## config.mk

```make
export PLATFORM = ihp-sg13g2
export DESIGN_NAME = bus_rr_arbiter_flat
export DESIGN_NICKNAME = d
export VERILOG_FILES = /design/src/rtl/bus_rr_arbiter_if.sv /design/src/rtl/bus_rr_arbiter.sv /design/src/flat_wrapper.sv
export SDC_FILE = /design/constraint.sdc
export NUM_CORES = 1
export LEC_CHECK = 0
export BUFFER_PORTS_ARGS = -buffer_cell sg13g2_buf_4
export CAP_MARGIN = 25
export CELL_PAD_IN_SITES_DETAIL_PLACEMENT = 0
export CELL_PAD_IN_SITES_GLOBAL_PLACEMENT = 2
export CORE_MARGIN = 25
export CORE_UTILIZATION = 32
export DETAILED_ROUTE_END_ITERATION = 16
export PLACE_DENSITY = 0.95
export SYNTH_ARGS = -nofsm -noshare
export SYNTH_HDL_FRONTEND = slang
export SYNTH_SLANG_ARGS = --single-unit
```

## constraint.sdc

```tcl
create_clock -name clk -period 2.79 [get_ports clk]
set_input_delay 0.1395 -clock clk [delete_from_list [all_inputs] [get_ports clk]]
set_output_delay 0.1395 -clock clk [all_outputs]
set_load 0.1 [all_outputs]
```

## src/rtl/bus_rr_arbiter_if.sv

```systemverilog
// Shared valid/ready byte bus between NUM_SRC requesters and one sink, plus arbiter status.
// Handshake: a beat transfers on a rising clk edge where valid && ready; valid never waits on ready.
interface bus_rr_arbiter_if #(
    parameter int NUM_SRC = 4,
    parameter int DATA_W  = 8
);
    localparam int IDX_W = $clog2(NUM_SRC);

    logic [NUM_SRC-1:0]        s_valid;
    logic [NUM_SRC*DATA_W-1:0] s_data;
    logic [NUM_SRC-1:0]        s_last;
    logic [NUM_SRC-1:0]        s_ready;
    logic                      m_valid;
    logic [DATA_W-1:0]         m_data;
    logic                      m_last;
    logic                      m_ready;
    logic [IDX_W-1:0]          grant_id;
    logic                      busy;
    logic                      err_timeout;

    // master: the environment (sources and sink); slave: the arbiter itself
    modport master (
        output s_valid, s_data, s_last, m_ready,
        input  s_ready, m_valid, m_data, m_last, grant_id, busy, err_timeout
    );

    modport slave (
        input  s_valid, s_data, s_last, m_ready,
        output s_ready, m_valid, m_data, m_last, grant_id, busy, err_timeout
    );
endinterface

```

## src/rtl/bus_rr_arbiter.sv

```systemverilog
// Round-robin arbiter with packet lock and a beat-count watchdog; one idle
// bubble between grants, pointer advances past the owner on every release.
module bus_rr_arbiter #(
    parameter int NUM_SRC   = 4,
    parameter int DATA_W    = 8,
    parameter int MAX_BEATS = 16
) (
    input  logic                       clk,
    input  logic                       rst_n,
    bus_rr_arbiter_if.slave            bus,
    output logic                       dbg_state_o,
    output logic [$clog2(NUM_SRC)-1:0] dbg_rr_ptr_o
);
    localparam int         IDX_W = $clog2(NUM_SRC);
    localparam logic [7:0] MAX_B = 8'(MAX_BEATS);

    typedef enum logic {IDLE = 1'b0, BUSY = 1'b1} state_e;

    state_e             state_q, state_d;
    logic [IDX_W-1:0]   rr_ptr_q, rr_ptr_d;
    logic [IDX_W-1:0]   grant_q, grant_d;
    logic [7:0]         beat_cnt_q, beat_cnt_d;
    logic               err_q, err_d;

    logic [IDX_W:0]     pick;
    logic [IDX_W-1:0]   next_ptr;
    logic               accept;
    logic [NUM_SRC-1:0] s_ready;
    logic               m_valid;
    logic               m_last;
    logic [DATA_W-1:0]  m_data;

    // Returns {found, index}: first requester at or after ptr, wrapping mod NUM_SRC.
    function automatic logic [IDX_W:0] rr_pick(input logic [NUM_SRC-1:0] req,
                                               input logic [IDX_W-1:0]   ptr);
        logic [IDX_W:0] res;
        int             idx;
        res = '0;
        for (int k = NUM_SRC - 1; k >= 0; k--) begin
            idx = int'(ptr) + k;
            if (idx >= NUM_SRC) idx = idx - NUM_SRC;
            if (req[idx]) res = {1'b1, IDX_W'(idx)};
        end
        return res;
    endfunction

    assign pick     = rr_pick(bus.s_valid, rr_ptr_q);
    assign next_ptr = (grant_q == IDX_W'(NUM_SRC - 1)) ? '0 : grant_q + 1'b1;

    always_ff @(posedge clk or negedge rst_n) begin
        if (!rst_n) begin
            state_q    <= IDLE;
            rr_ptr_q   <= '0;
            grant_q    <= '0;
            beat_cnt_q <= '0;
            err_q      <= 1'b0;
        end else begin
            state_q    <= state_d;
            rr_ptr_q   <= rr_ptr_d;
            grant_q    <= grant_d;
            beat_cnt_q <= beat_cnt_d;
            err_q      <= err_d;
        end
    end

    always_comb begin
        state_d    = state_q;
        rr_ptr_d   = rr_ptr_q;
        grant_d    = grant_q;
        beat_cnt_d = beat_cnt_q;
        err_d      = 1'b0;
        s_ready    = '0;
        m_valid    = 1'b0;
        m_data     = '0;
        m_last     = 1'b0;
        accept     = 1'b0;

        case (state_q)
            IDLE: begin
                if (pick[IDX_W]) begin
                    grant_d    = pick[IDX_W-1:0];
                    beat_cnt_d = '0;
                    state_d    = BUSY;
                end
            end
            BUSY: begin
                m_valid          = bus.s_valid[grant_q];
                m_data           = bus.s_data[grant_q*DATA_W +: DATA_W];
                m_last           = bus.s_last[grant_q];
                s_ready[grant_q] = bus.m_ready;
                accept           = m_valid && bus.m_ready;
                if (accept) begin
                    if (m_last) begin
                        state_d    = IDLE;
                        rr_ptr_d   = next_ptr;
                        beat_cnt_d = '0;
                    end else begin
                        beat_cnt_d = beat_cnt_q + 8'd1;
                        // A finishing last beat wins over the watchdog on the same transfer.
                        if (beat_cnt_q + 8'd1 == MAX_B) begin
                            state_d  = IDLE;
                            rr_ptr_d = next_ptr;
                            err_d    = 1'b1;
                        end
                    end
                end
            end
            default: state_d = IDLE;
        endcase
    end

    assign bus.s_ready     = s_ready;
    assign bus.m_valid     = m_valid;
    assign bus.m_data      = m_data;
    assign bus.m_last      = m_last;
    assign bus.grant_id    = grant_q;
    assign bus.busy        = (state_q == BUSY);
    assign bus.err_timeout = err_q;
    assign dbg_state_o     = state_q;
    assign dbg_rr_ptr_o    = rr_ptr_q;
endmodule

```

## src/flat_wrapper.sv

```systemverilog
// flat-port wrapper written by rule: the top's interface ports become plain ports
module bus_rr_arbiter_flat 
#(
    parameter int NUM_SRC   = 4,
    parameter int DATA_W    = 8,
    parameter int MAX_BEATS = 16
)
  (clk, rst_n, dbg_state_o, dbg_rr_ptr_o, bus_s_valid, bus_s_data, bus_s_last, bus_m_ready, bus_s_ready, bus_m_valid, bus_m_data, bus_m_last, bus_grant_id, bus_busy, bus_err_timeout);
  bus_rr_arbiter_if #(.NUM_SRC(NUM_SRC), .DATA_W(DATA_W)) bus_i ();
  input  logic clk;
  input  logic rst_n;
  output logic dbg_state_o;
  output logic [$clog2(NUM_SRC)-1:0] dbg_rr_ptr_o;
  input wire logic [$bits(bus_i.s_valid)-1:0] bus_s_valid;
  input wire logic [$bits(bus_i.s_data)-1:0] bus_s_data;
  input wire logic [$bits(bus_i.s_last)-1:0] bus_s_last;
  input wire logic [$bits(bus_i.m_ready)-1:0] bus_m_ready;
  output wire logic [$bits(bus_i.s_ready)-1:0] bus_s_ready;
  output wire logic [$bits(bus_i.m_valid)-1:0] bus_m_valid;
  output wire logic [$bits(bus_i.m_data)-1:0] bus_m_data;
  output wire logic [$bits(bus_i.m_last)-1:0] bus_m_last;
  output wire logic [$bits(bus_i.grant_id)-1:0] bus_grant_id;
  output wire logic [$bits(bus_i.busy)-1:0] bus_busy;
  output wire logic [$bits(bus_i.err_timeout)-1:0] bus_err_timeout;
  assign bus_i.s_valid = bus_s_valid;
  assign bus_i.s_data = bus_s_data;
  assign bus_i.s_last = bus_s_last;
  assign bus_i.m_ready = bus_m_ready;
  assign bus_s_ready = bus_i.s_ready;
  assign bus_m_valid = bus_i.m_valid;
  assign bus_m_data = bus_i.m_data;
  assign bus_m_last = bus_i.m_last;
  assign bus_grant_id = bus_i.grant_id;
  assign bus_busy = bus_i.busy;
  assign bus_err_timeout = bus_i.err_timeout;
  bus_rr_arbiter #(.NUM_SRC(NUM_SRC), .DATA_W(DATA_W), .MAX_BEATS(MAX_BEATS)) u_core (.clk(clk), .rst_n(rst_n), .bus(bus_i), .dbg_state_o(dbg_state_o), .dbg_rr_ptr_o(dbg_rr_ptr_o));
endmodule
```

### Word level (Yosys, flattened, before mapping)

Index checks and enable logic that the tools add are counted.

| word-level totals | value |
|---|---|
| bits of input ports | 43 |
| register bits after elaboration | 14 |
| logic and storage cells | 83 |

| operators by class | value |
|---|---|
| add/subtract/negate cells | 9 |
| shift operators | 1 |
| reductions and logical operators | 6 |
| multiplexer cells | 46 |
| bitwise gates (word level) | 2 |
| eq/ne operators | 4 |
| order comparisons | 10 |

Operators with widths:

| cell | number |
|---|---|
| less-than comparator 32 x 4 -> 1 bit, second input constant | 4 |
| two-way mux 32 bit | 4 |
| greater-or-equal comparator 32 x 4 -> 1 bit, second input constant | 3 |
| subtractor 32 x 4 -> 32 bit, second input constant | 3 |
| two-way mux 8 bit | 4 |
| variable part select 32 x 6 -> 8 bit | 1 |
| two-way mux 1 bit | 21 |
| case mux 8 bit (2 select lines) | 1 |
| binary-select mux 1 bit (select 2 bit) | 6 |
| two-way mux 3 bit | 4 |
| adder 8 x 1 -> 8 bit, second input constant | 1 |
| == test 8 x 5 -> 1 bit, second input constant | 1 |
| adder 2 x 2 -> 3 bit, second input constant | 2 |
| two-way mux 2 bit | 3 |
| AND 4 bit | 1 |
| two-way mux 4 bit | 1 |
| AND reduction 2 bit | 2 |
| subtractor 2 x 3 -> 4 bit, second input constant | 1 |
| adder 2 x 1 -> 3 bit, second input constant | 1 |
| greater-or-equal comparator 2 x 3 -> 1 bit, second input constant | 1 |
| less-than comparator 2 x 3 -> 1 bit, second input constant | 1 |
| AND reduction 3 bit | 1 |
| adder 2 x 1 -> 2 bit, second input constant | 1 |
| demux 1 bit (select 2 bit) | 1 |
| 8 further kinds | 9 |

### Longest topological paths before layout

Gate-level depths: netlist of the first run.

| logic depth | value |
|---|---|
| word-level depth | 12 |
| depth in mapped cells | 6 |
| gate-level depth less buffers | 4 |

### Worst setup path before layout of the first run

OpenSTA, ideal clock, no wires.

| timing | value |
|---|---|
| kind | reg2out |
| from | register u_core.grant_q[0] (netlist: u_core.bus.grant_id[0]) |
| to | output port bus_m_valid |
| cell stages (with the launch flop) | 5 |
| path slack | 807 ps |
| arrival time | 1,843 ps |
| cell sequence | dfrbpq_1 buf_16 buf_2 nor2_1 nor3_1 |

| on the way | value |
|---|---|
| longest elaborated chain between the ends | 3 |

Ends and longest elaborated chain:

| element | line | source |
|---|---|---|
| from (decl) | bus_rr_arbiter.sv:21 | `logic [IDX_W-1:0] grant_q, grant_d;` |
| from (signal assigned) | bus_rr_arbiter.sv:60 | `grant_q <= grant_d;` |
| binary-select mux 1 bit (select 2 bit) | bus_rr_arbiter.sv:87 | `m_valid = bus.s_valid[grant_q];` |
| two-way mux 1 bit (implied by the code) | bus_rr_arbiter.sv:87 |  |
| two-way mux 1 bit | bus_rr_arbiter.sv:78 | `case (state_q)` |
| to (decl) | flat_wrapper.sv:19 | `output wire logic [$bits(bus_i.m_valid)-1:0] bus_m_valid;` |

No other way between the ends. The select of a mux whose other input is x is not followed.

### Worst setup path in the final report of the first run

| timing | value |
|---|---|
| from | register u_core.grant_q[1] (netlist: u_core.bus.grant_id[1]) |
| to | output port bus_m_data[6] |

| on the way | value |
|---|---|
| longest elaborated chain between the ends | 2 |

Ends and longest elaborated chain:

| element | line | source |
|---|---|---|
| variable part select 32 x 6 -> 8 bit | bus_rr_arbiter.sv:88 | `m_data = bus.s_data[grant_q*DATA_W +: DATA_W];` |
| two-way mux 8 bit | bus_rr_arbiter.sv:78 |  |
| to (decl) | flat_wrapper.sv:20 | `output wire logic [$bits(bus_i.m_data)-1:0] bus_m_data;` |

No other way between the ends.

==> results.sh, run 1 <==
export IMPL_coreArea_um2=6590
export IMPL_p_int_mw=0.779
export IMPL_grt_overflow=0
export IMPL_final_cell_mix="buf_4 (66), dfrbpq_1 (14), buf_1 (11)"
export IMPL_r2r_start="u_core.bus.grant_id[1]"
export IMPL_crit_type="reg2out"
export IMPL_synth_seq_cells=14
export IMPL_seqPwrFrac_pct=25.0
export IMPL_vias=1289
export IMPL_nets=248
export IMPL_drt_iter0_markers=76
export IMPL_period_needed_ns=1.51
export IMPL_synth_flop_cell="dfrbpq_1"
export IMPL_syn_cell_area_um2=2260
export IMPL_grt_pass1_wl_um=10300
export IMPL_fin_skew_ns=0.00306
export IMPL_htree_levels=1
export IMPL_die_area_um2=17900
export IMPL_grt_pass1_vias=1374
export IMPL_maxCapViolCount=0
export IMPL_end_kind="output pin"
export IMPL_rows=21
export IMPL_place_gp_congestion=0.595
export IMPL_synth_top_cell_area_share_pct=30.4
export IMPL_postCtsHoldBufs=0
export IMPL_grt_max_degree=9
export IMPL_syn_to_final_growth_pct=39.8
export IMPL_rsz0062_at_grt="false"
export IMPL_max_stage_delay_ns=0.21
export IMPL_crit_fanout=8
export IMPL_dr_wl_metal3_um=2970
export IMPL_cp_common_cell="buf_1"
export IMPL_fin_util_pct=47.8
export IMPL_track_usage_pct=5.16
export IMPL_worstPathArrival_ns=1.38
export IMPL_drv_slew=0
export IMPL_tns_ns=0
export IMPL_yosys_top_cells_area="dfrbpq_1 (30%), mux4_1 (15%), a221oi_1 (5.8%)"
export IMPL_yosys_area_top_type="dfrbpq_1"
export IMPL_wl_per_cell_um=32.7
export IMPL_post_cts_resized=0
export IMPL_regToRegSetupSlack_ns=1.44
export IMPL_switching_share_pct=50.1
export IMPL_cts_root_buf="buf_4"
export IMPL_drt_metal2_wl_um=3450
export IMPL_cts_tree="done"
export IMPL_fin_ws_ns=1.28
export IMPL_r2r_end="u_core.beat_cnt_q[7]"
export IMPL_timing_slew_headroom_pct=87.6
export IMPL_p_comb_share_pct=69.9
export IMPL_via_per_inst=6.35
export IMPL_clk_latency_ns=0.18
export IMPL_max_freq_ghz=0.660
export IMPL_wl_um=6650
export IMPL_drive_gt1_share_pct=34.0
export IMPL_syn_area_per_cell_um2=16.6
export IMPL_ys_warnings_count=1
export IMPL_final_common_cell="buf_4"
export IMPL_ant_nets=0
export IMPL_dp_cells=200
export IMPL_path_clk_slew_ns=0.05
export IMPL_holdWs_ns=0.170
export IMPL_ios=64
export IMPL_min_period_over_period_pct=54.3
export IMPL_drv_fanout=0
export IMPL_power_density_nw_per_um2=496
export IMPL_dp_hpwl_um=5860
export IMPL_switching_power_mw=0.783
export IMPL_drtPass1Iterations=4
export IMPL_fin_cells=203
export IMPL_mappedNetlistNets=179
export IMPL_leakage_nw=238
export IMPL_die_h_um=134
export IMPL_seq_area_frac_synth_pct=30.4
export IMPL_ctsLongestPathBuffers=2
export IMPL_dieWidth_um=134
export IMPL_cp_cell_sequence="buf_1 > buf_1 > buf_1 > mux4_1 > and2_1 > buf_4"
export IMPL_ff2ff_path_depth=7
export IMPL_pwr_share_clk_pct=5.1
export IMPL_num_antenna_cells=0
export IMPL_worstMarginPinSlew_ns=0.312
export IMPL_worstSetupStartpointType="register"
export IMPL_clkSinkCount=14
export IMPL_pre_cts_slack_ns=1.44
export IMPL_syn_inst=136
export IMPL_grt_antenna_before_repair=0
export IMPL_cts_buffers=3
export IMPL_start_util_pct=34.2
export IMPL_setup_violations=0
export IMPL_crit_required_ns=2.65
export IMPL_synth_cell_types=29
export IMPL_hold_violations=0
export IMPL_drc=0
export IMPL_hold_class="in2async"
export IMPL_dr_wl_metal4_um=221
export IMPL_cts_setup_buffers=0
export IMPL_ir_drop_uv=3290
export IMPL_nFillCells=395
export IMPL_tap_cells=0
export IMPL_status="finished clean"
export IMPL_critical_path_slowest_cell="dfrbpq_1"
export IMPL_io_buffers=63
cell usage after synthesis, types with 5 or more instances:
cell type,count
inv_1,8
nor2_1,8
a221oi_1,9
nand2_1,6
a21oi_1,7
a21o_1,5
nand3_1,8
and2_1,9
nand2b_1,7
dfrbpq_1,14
mux4_1,9
sequential cells by signal (all words and copies together), names as in the netlist:
| signal | cells |
|---|---|
| u_core.bus.err_timeout | 1 |
| u_core.dbg_rr_ptr_o | 2 |
| u_core.bus.grant_id | 2 |
| u_core.beat_cnt_q | 8 |
| u_core.bus.busy | 1 |
stage by stage:
step / total power [mW] / instance area (um2)
3_3_place_gp: 1.48 / 3110
3_5_place_dp: 1.49 / 3110
2_1_floorplan: 1.25 / 2260
6_report: 1.56 / 3150
4_1_cts: 1.57 / 3150
5_1_grt: 1.64 / 3150
power groups by stage:
stage	clock (mW)	combinational [mW]	sequential, mW
2_1_floorplan	0	0.757	0.488
3_3_place_gp	0	1.09	0.394
3_5_place_dp	0	1.10	0.393
4_1_cts	0.0813	1.10	0.391
5_1_grt	0.0908	1.15	0.398
6_report	0.0801	1.09	0.391
cell type report:
class | instances | area, um2 | area share (%)
inverter | 8 | 43.5 | 1.38
timing repair buffer | 74 | 994 | 31.5
sequential | 14 | 686 | 21.7
clock buffer | 3 | 43.5 | 1.38
multi-input combinational | 104 | 1390 | 44.0
worst max path at each step:
stage | startpoint | slack, ns | cells past startpoint | to
after floorplan | u_core.bus.grant_id[0] | 0.81 | 4 | bus_m_valid
final | u_core.bus.grant_id[1] | 1.28 | 6 | bus_m_data[6]
after detailed placement | u_core.bus.grant_id[0] | 1.44 | 5 | u_core.dbg_rr_ptr_o[1]
after global placement | u_core.bus.grant_id[0] | 1.48 | 5 | u_core.dbg_rr_ptr_o[0]
after global routing | u_core.bus.grant_id[1] | 1.18 | 6 | bus_m_data[4]
after CTS | u_core.bus.grant_id[1] | 1.27 | 6 | bus_m_data[5]
cells by family (layout without fill, tap and decap cells):
| family | count (synthesis) | in the layout | synth area share, % |
|---|---|---|---|
| XOR/XNOR | 2 | 2 | 1.29 |
| flip-flops | 14 | 14 | 30.4 |
| buffers and inverters | 18 | 85 | 8.13 |
| multiplexers | 14 | 14 | 19.3 |
| AO/OA/AOI/OAI | 24 | 24 | 12.6 |
| AND/OR/NAND/NOR | 64 | 64 | 28.2 |
worst max-delay path, delay by kind of cell, from the launching register on:
| kind | cells | cell delay [ns] |
|---|---|---|
| AND/OR/NAND/NOR | 1 | 0.10 |
| multiplexers | 1 | 0.14 |
| buffers and inverters | 4 | 0.76 |
| flip-flops | 1 | 0.21 |
routing by layer:
metal	track usage, %	share of wire, %
Metal5	0	0
Metal4	0	3.3
Metal3	8.37	45
Metal2	12.8	52
Power figures use the tool's default switching activity.
==> run 2: changes to the inputs <==
--- a/config.mk
+++ b/config.mk
@@ -5,14 +5,15 @@
 export SDC_FILE = /design/constraint.sdc
 export NUM_CORES = 1
 export LEC_CHECK = 0
+export ABC_AREA = 1
 export BUFFER_PORTS_ARGS = -buffer_cell sg13g2_buf_4
 export CAP_MARGIN = 25
 export CELL_PAD_IN_SITES_DETAIL_PLACEMENT = 0
 export CELL_PAD_IN_SITES_GLOBAL_PLACEMENT = 2
 export CORE_MARGIN = 25
-export CORE_UTILIZATION = 32
+export CORE_UTILIZATION = 27
 export DETAILED_ROUTE_END_ITERATION = 16
-export PLACE_DENSITY = 0.95
+export PLACE_DENSITY = 0.91
 export SYNTH_ARGS = -nofsm -noshare
 export SYNTH_HDL_FRONTEND = slang
 export SYNTH_SLANG_ARGS = --single-unit
==> constraint.sdc (replaced) <==
create_clock -name clk -period 1.5 [get_ports clk]
set_input_delay 0.075 -clock clk [delete_from_list [all_inputs] [get_ports clk]]
set_output_delay 0.075 -clock clk [all_outputs]
set_load 0.1 [all_outputs]
==> run 2 against run 1 <==
Register-to-register slack worse by 1.1 ns. Sequential power grew 94%. Worst setup slack got worse by 1.1 ns. Sequential share of layout area fell by 0.89 points. Combinational power increased by 110%. Largest cell class unchanged.
==> results.sh, run 2 <==
export IMPL_synth_simple_area_share_pct=38.7
export IMPL_drt_iter0_markers=48
export IMPL_drc=0
export IMPL_htree_levels=1
export IMPL_max_stage_delay_ns=0.28
export IMPL_grt_max_degree=9
export IMPL_tap_cells=0
export IMPL_worstMarginPinSlew_ns=0.318
export IMPL_synth_cell_types=22
export IMPL_nFillCells=581
export IMPL_dp_hpwl_um=5960
export IMPL_crit_required_ns=1.42
export IMPL_fin_cells=272
export IMPL_ctsLongestPathBuffers=2
export IMPL_worstPathArrival_ns=1.21
export IMPL_syn_cell_area_um2=2340
export IMPL_start_util_pct=28.0
export IMPL_io_buffers=63
export IMPL_drv_fanout=0
export IMPL_synth_compound_area_share_pct=17.3
export IMPL_die_area_um2=20500
export IMPL_num_antenna_cells=0
export IMPL_yosysMostFrequentCell="nand2_1"
export IMPL_synth_comb_area_leader="simple AND/OR/NAND/NOR gates"
export IMPL_wl_um=6710
export IMPL_wl_per_cell_um=24.7
export IMPL_ant_nets=0
export IMPL_rsz0062_at_grt="false"
export IMPL_seq_area_frac_synth_pct=29.3
export IMPL_power_total_mw=3.16
export IMPL_min_period_over_period_pct=86.0
export IMPL_hold_class="in2async"
export IMPL_period_needed_ns=1.29
export IMPL_r2r_start="u_core.bus.grant_id[0]"
export IMPL_ys_warnings_count=1
export IMPL_power_density_nw_per_um2=962
export IMPL_coreArea_um2=8360
export IMPL_via_per_inst=5.10
export IMPL_cts_root_buf="buf_4"
export IMPL_cts_buffers=3
export IMPL_yosys_area_top_type="dfrbpq_1"
export IMPL_clk_latency_ns=0.18
export IMPL_cts_setup_buffers=0
export IMPL_crit_fanout=8
export IMPL_final_cell_mix="buf_4 (66), nand2_1 (44), inv_1 (25), nor2_1 (23), o21ai_1 (22)"
export IMPL_grt_antenna_before_repair=0
export IMPL_synth_top_cell_area_share_pct=29.3
export IMPL_drv_slew=0
export IMPL_crit_family="simple AND/OR/NAND/NOR gates"
export IMPL_vias=1386
export IMPL_timing_slew_headroom_pct=87.3
export IMPL_maxCapViolCount=0
export IMPL_synth_flop_cell="dfrbpq_1"
export IMPL_pre_cts_slack_ns=0.359
export IMPL_largest_reg_flops=8
export IMPL_fin_skew_ns=0.00333
export IMPL_multiInputGateArea_um2=1400
export IMPL_drtPass1Iterations=4
export IMPL_max_freq_ghz=0.776
export IMPL_drive_gt1_share_pct=38.6
export IMPL_synthXorXnorAreaFrac_pct=2.48
export IMPL_ios=64
export IMPL_dieWidth_um=143
export IMPL_end_kind="output pin"
export IMPL_die_h_um=143
export IMPL_final_common_cell="buf_4"
export IMPL_crit_type="reg2out"
export IMPL_track_usage_pct=4.53
export IMPL_grt_pass1_wl_um=10000
export IMPL_critical_path_slowest_cell="dfrbpq_1"
export IMPL_postCtsHoldBufs=0
export IMPL_critPathBufInv=2
export IMPL_rows=24
export IMPL_grt_pass1_vias=1509
export IMPL_ir_drop_uv=30000
export IMPL_leakage_nw=331
export IMPL_cp_cell_sequence="inv_2 > nor2_1 > a221oi_1 > nor2_2 > buf_4"
export IMPL_clkSinkCount=14
export IMPL_regArea_um2=686
export IMPL_syn_area_per_cell_um2=11.5
export IMPL_post_cts_resized=0
export IMPL_path_clk_slew_ns=0.05
export IMPL_dr_wl_metal4_um=5
export IMPL_syn_to_final_growth_pct=40.7
export IMPL_yosys_top_cells_area="dfrbpq_1 (29%), nand2_1 (14%), nor2_1 (10%)"
export IMPL_place_gp_congestion=0.599
export IMPL_hold_violations=0
export IMPL_dp_cells=269
export IMPL_syn_inst=203
export IMPL_crit_start="u_core.bus.grant_id[0]"
export IMPL_grt_overflow=0
export IMPL_synth_area_mux_share_pct=0
export IMPL_fin_ws_ns=0.211
export IMPL_synth_seq_cells=14
export IMPL_cts_tree="done"
export IMPL_nets=317
export IMPL_regMostFlops="u_core.beat_cnt_q"
export IMPL_status="finished clean"
export IMPL_dr_wl_metal3_um=3160
export IMPL_worstSetupStartpointType="register"
export IMPL_mappedNetlistNets=246
export IMPL_drt_metal2_wl_um=3550
export IMPL_setup_violations=0
export IMPL_synthTopCellsByCount="nand2_1 (44), nor2_1 (33), inv_1 (25)"
[run 2: final timing paths]
| path | to | slack (ns) | cells after the start |
|---|---|---|---|
| worst max-delay path | bus_m_data[2] | 0.21 | 5 |
| worst min-delay path | u_core.beat_cnt_q[6] | 0.08 | 1 |
| worst max register to register | u_core.beat_cnt_q[1] | 0.37 | 10 |
| worst min register to register | u_core.beat_cnt_q[6] | 0.31 | 2 |
| max in group asynchronous | u_core.bus.grant_id[1] | 1.16 | 2 |
| min in group clk | u_core.beat_cnt_q[3] | 0.27 | 6 |
[run 2: stage by stage]
| step | cell area [um2] | hold WS, ns | util (%) | setup TNS, ns |
|---|---|---|---|---|
| 6_report | 3290 | 0.0845 | 39.3 | 0 |
| 3_5_place_dp | 3240 | 0.274 | 38.8 | 0 |
| 5_1_grt | 3290 | 0.0782 | 39.3 | 0 |
| 2_1_floorplan | 2370 | 0.172 | - | -0.108 |
| 3_3_place_gp | 3240 | 0.272 | 38.8 | 0 |
| 4_1_cts | 3290 | 0.0871 | 39.3 | 0 |
[run 2: layout make-up]
type                            instances  area share [%]
Clock buffer                            3            1.32
Inverter                               30            5.35
Multi-Input combinational cell        153            42.7
Sequential cell                        14            20.9
Timing Repair Buffer                   72            29.8
[run 2: metal layers]
layer	GRT usage (%)	part of all wire [%]	vias up
Metal5	0	0	-
Metal4	0	0.074	0
Metal2	10.8	53	590
Metal1	-	-	794
Metal3	7.63	47	2
[run 2: power by group]
group          switching [mW]  total, mW  internal [mW]
clock                  0.0808      0.155         0.0740
combinational            1.61       2.25          0.638
sequential              0.107      0.757          0.649
total                    1.80       3.16           1.36
[run 2: cells by family after synthesis]
logic type	count (synthesis)
DFF	14
buffers and inverters	36
AOI/OAI and AO/OA	39
xor gates and xnor gates	4
and+or+nand+nor	110
==> run 3: changes to the inputs <==
--- a/config.mk
+++ b/config.mk
@@ -13,7 +13,8 @@
 export CORE_MARGIN = 25
 export CORE_UTILIZATION = 27
 export DETAILED_ROUTE_END_ITERATION = 16
-export PLACE_DENSITY = 0.91
+export PLACE_DENSITY_LB_ADDON = 0.1
+export REMOVE_ABC_BUFFERS = 1
 export SYNTH_ARGS = -nofsm -noshare
 export SYNTH_HDL_FRONTEND = slang
 export SYNTH_SLANG_ARGS = --single-unit
==> run 3 against run 2 <==
Global-route usage increased by 0.091 points. Non-clock buffer count decreased by 2. Die area unchanged. Sequential power about the same. Power decreased by 1.7%. Routed wire length decreased by 1.0%. Cell area decreased by 1.5%. First-iteration DRC count increased by 8.3%. Register-to-register slack got worse by 0.08 ns. Critical path type unchanged. Largest power group unchanged. Highest routed layer unchanged.
==> results.sh, run 3 (same netlist as run 2, synthesis figures left out) <==
export IMPL_cts_root_buf="buf_4"
export IMPL_largest_reg_flops=8
export IMPL_tns_ns=0
export IMPL_clkSinkCount=14
export IMPL_syn_to_final_growth_pct=38.5
export IMPL_place_gp_congestion=0.590
export IMPL_p_comb_share_pct=70.9
export IMPL_coreArea_um2=8360
export IMPL_grt_pass1_vias=1553
export IMPL_dr_wl_metal3_um=3450
export IMPL_worstSetupStartpointType="register"
export IMPL_die_h_um=143
export IMPL_p_int_mw=1.34
export IMPL_leakage_nw=337
export IMPL_drive_gt1_share_pct=35.2
export IMPL_drt_iter0_markers=52
export IMPL_placed_area_um2=3190
export IMPL_fin_area_um2=3240
export IMPL_crit_type="reg2out"
export IMPL_grt_overflow=0
export IMPL_worstMarginPinSlew_ns=0.351
export IMPL_switching_power_mw=1.77
export IMPL_die_area_um2=20500
export IMPL_post_cts_resized=0
export IMPL_drv_fanout=0
export IMPL_io_buffers=63
export IMPL_via_per_inst=5.33
export IMPL_dieWidth_um=143
export IMPL_cts_tree="done"
export IMPL_crit_fanout=8
export IMPL_crit_required_ns=1.42
export IMPL_critical_path_slowest_cell="dfrbpq_1"
export IMPL_start_util_pct=28.0
export IMPL_nFillCells=577
export IMPL_drtPass1Iterations=4
export IMPL_min_period_over_period_pct=89.6
export IMPL_cts_buffers=3
export IMPL_switching_share_pct=56.9
export IMPL_seqPwrFrac_pct=24.3
export IMPL_rsz0062_at_grt="false"
export IMPL_num_antenna_cells=0
export IMPL_hold_class="in2async"
export IMPL_fin_util_pct=38.7
export IMPL_ir_drop_uv=14000
export IMPL_wl_um=6640
export IMPL_dp_hpwl_um=5890
export IMPL_setup_violations=0
export IMPL_grt_pass1_wl_um=10300
export IMPL_path_clk_slew_ns=0.05
export IMPL_tap_cells=0
export IMPL_status="finished clean"
export IMPL_cp_common_cell="nor2_1"
export IMPL_max_freq_ghz=0.744
export IMPL_nets=315
export IMPL_ctsLongestPathBuffers=2
export IMPL_dr_wl_metal4_um=20
export IMPL_vias=1438
export IMPL_postCtsHoldBufs=0
export IMPL_hold_violations=0
export IMPL_worstPathArrival_ns=1.27
export IMPL_max_stage_delay_ns=0.29
export IMPL_drv_slew=0
export IMPL_power_density_nw_per_um2=961
export IMPL_drc=0
export IMPL_cp_cell_sequence="inv_2 > nor2_1 > a221oi_1 > nor2_1 > buf_4"
export IMPL_grt_antenna_before_repair=0
export IMPL_grt_max_degree=9
export IMPL_fin_skew_ns=0.00213
export IMPL_wl_per_cell_um=24.6
export IMPL_period_needed_ns=1.34
export IMPL_htree_levels=1
export IMPL_ant_nets=0
export IMPL_rows=24
export IMPL_regMostFlops="u_core.beat_cnt_q"
export IMPL_pwr_share_clk_pct=4.8
export IMPL_cts_setup_buffers=0
export IMPL_final_common_cell="buf_4"
export IMPL_maxCapViolCount=0
export IMPL_end_kind="output pin"
export IMPL_track_usage_pct=4.62
export IMPL_timing_slew_headroom_pct=86.0
export IMPL_clk_latency_ns=0.18
export IMPL_ios=64
export IMPL_power_total_mw=3.11
export IMPL_drt_metal2_wl_um=3170
export IMPL_final_cell_mix="buf_4 (66), nand2_1 (44), nor2_1 (33), inv_1 (25), o21ai_1 (22)"
## run 3: changes by cell type in the layout (fill, tap and decap cells not counted), sizes merged
| cell | change |
|---|---|
| buf | -2 |
## run 3: area by class of cell
class	count	area, um2	area share [%]
Timing Repair Buffer	70	965	29.8
Clock buffer	3	43.5	1.35
Multi-Input combinational cell	153	1370	42.2
Inverter	30	176	5.44
Sequential cell	14	686	21.2
## run 3: worst paths after layout
path | startpoint | end | slack (ns) | cells after the start
worst max-delay path | u_core.bus.grant_id[0] | bus_m_data[2] | 0.16 | 5
worst min-delay path | rst_n | u_core.dbg_rr_ptr_o[1] | 0.11 | 1
worst max register to register | u_core.bus.grant_id[0] | u_core.beat_cnt_q[1] | 0.29 | 9
worst min register to register | u_core.beat_cnt_q[6] | u_core.beat_cnt_q[6] | 0.31 | 2
max in group asynchronous | rst_n | u_core.beat_cnt_q[3] | 1.11 | 2
min in group clk | bus_s_last[3] | u_core.beat_cnt_q[2] | 0.27 | 6
## run 3: power groups by stage
stage	Clock [mW]	Sequential (mW)	Combinational (mW)
6_report	0.149	0.755	2.21
5_1_grt	0.166	0.776	2.40
4_1_cts	0.153	0.758	2.24
3_5_place_dp	0	0.765	2.23
3_3_place_gp	0	0.764	2.25
2_1_floorplan	0	0.957	1.40
## run 3: per-layer routing
layer | global-route usage [%] | part of all wire [%]
Metal5 | 0 | 0
Metal4 | 0 | 0.30
Metal3 | 7.92 | 52
Metal2 | 10.9 | 48
## run 3: metrics by stage
step                hold slack, ns  cells  setup slack [ns]
floorplan                    0.172    197            -0.470
global placement             0.294    267             0.333
detailed placement           0.288    267             0.294
CTS                          0.112    270             0.149
global route                 0.115    270          0.000339
finish                       0.115    270             0.155
## run 3: worst max-delay path, delay by kind of cell (launching register included)
kind,cells,cell delay (ns)
compound gates,1,0.17
flops,1,0.29
buf+inv,2,0.26
simple gates,2,0.38
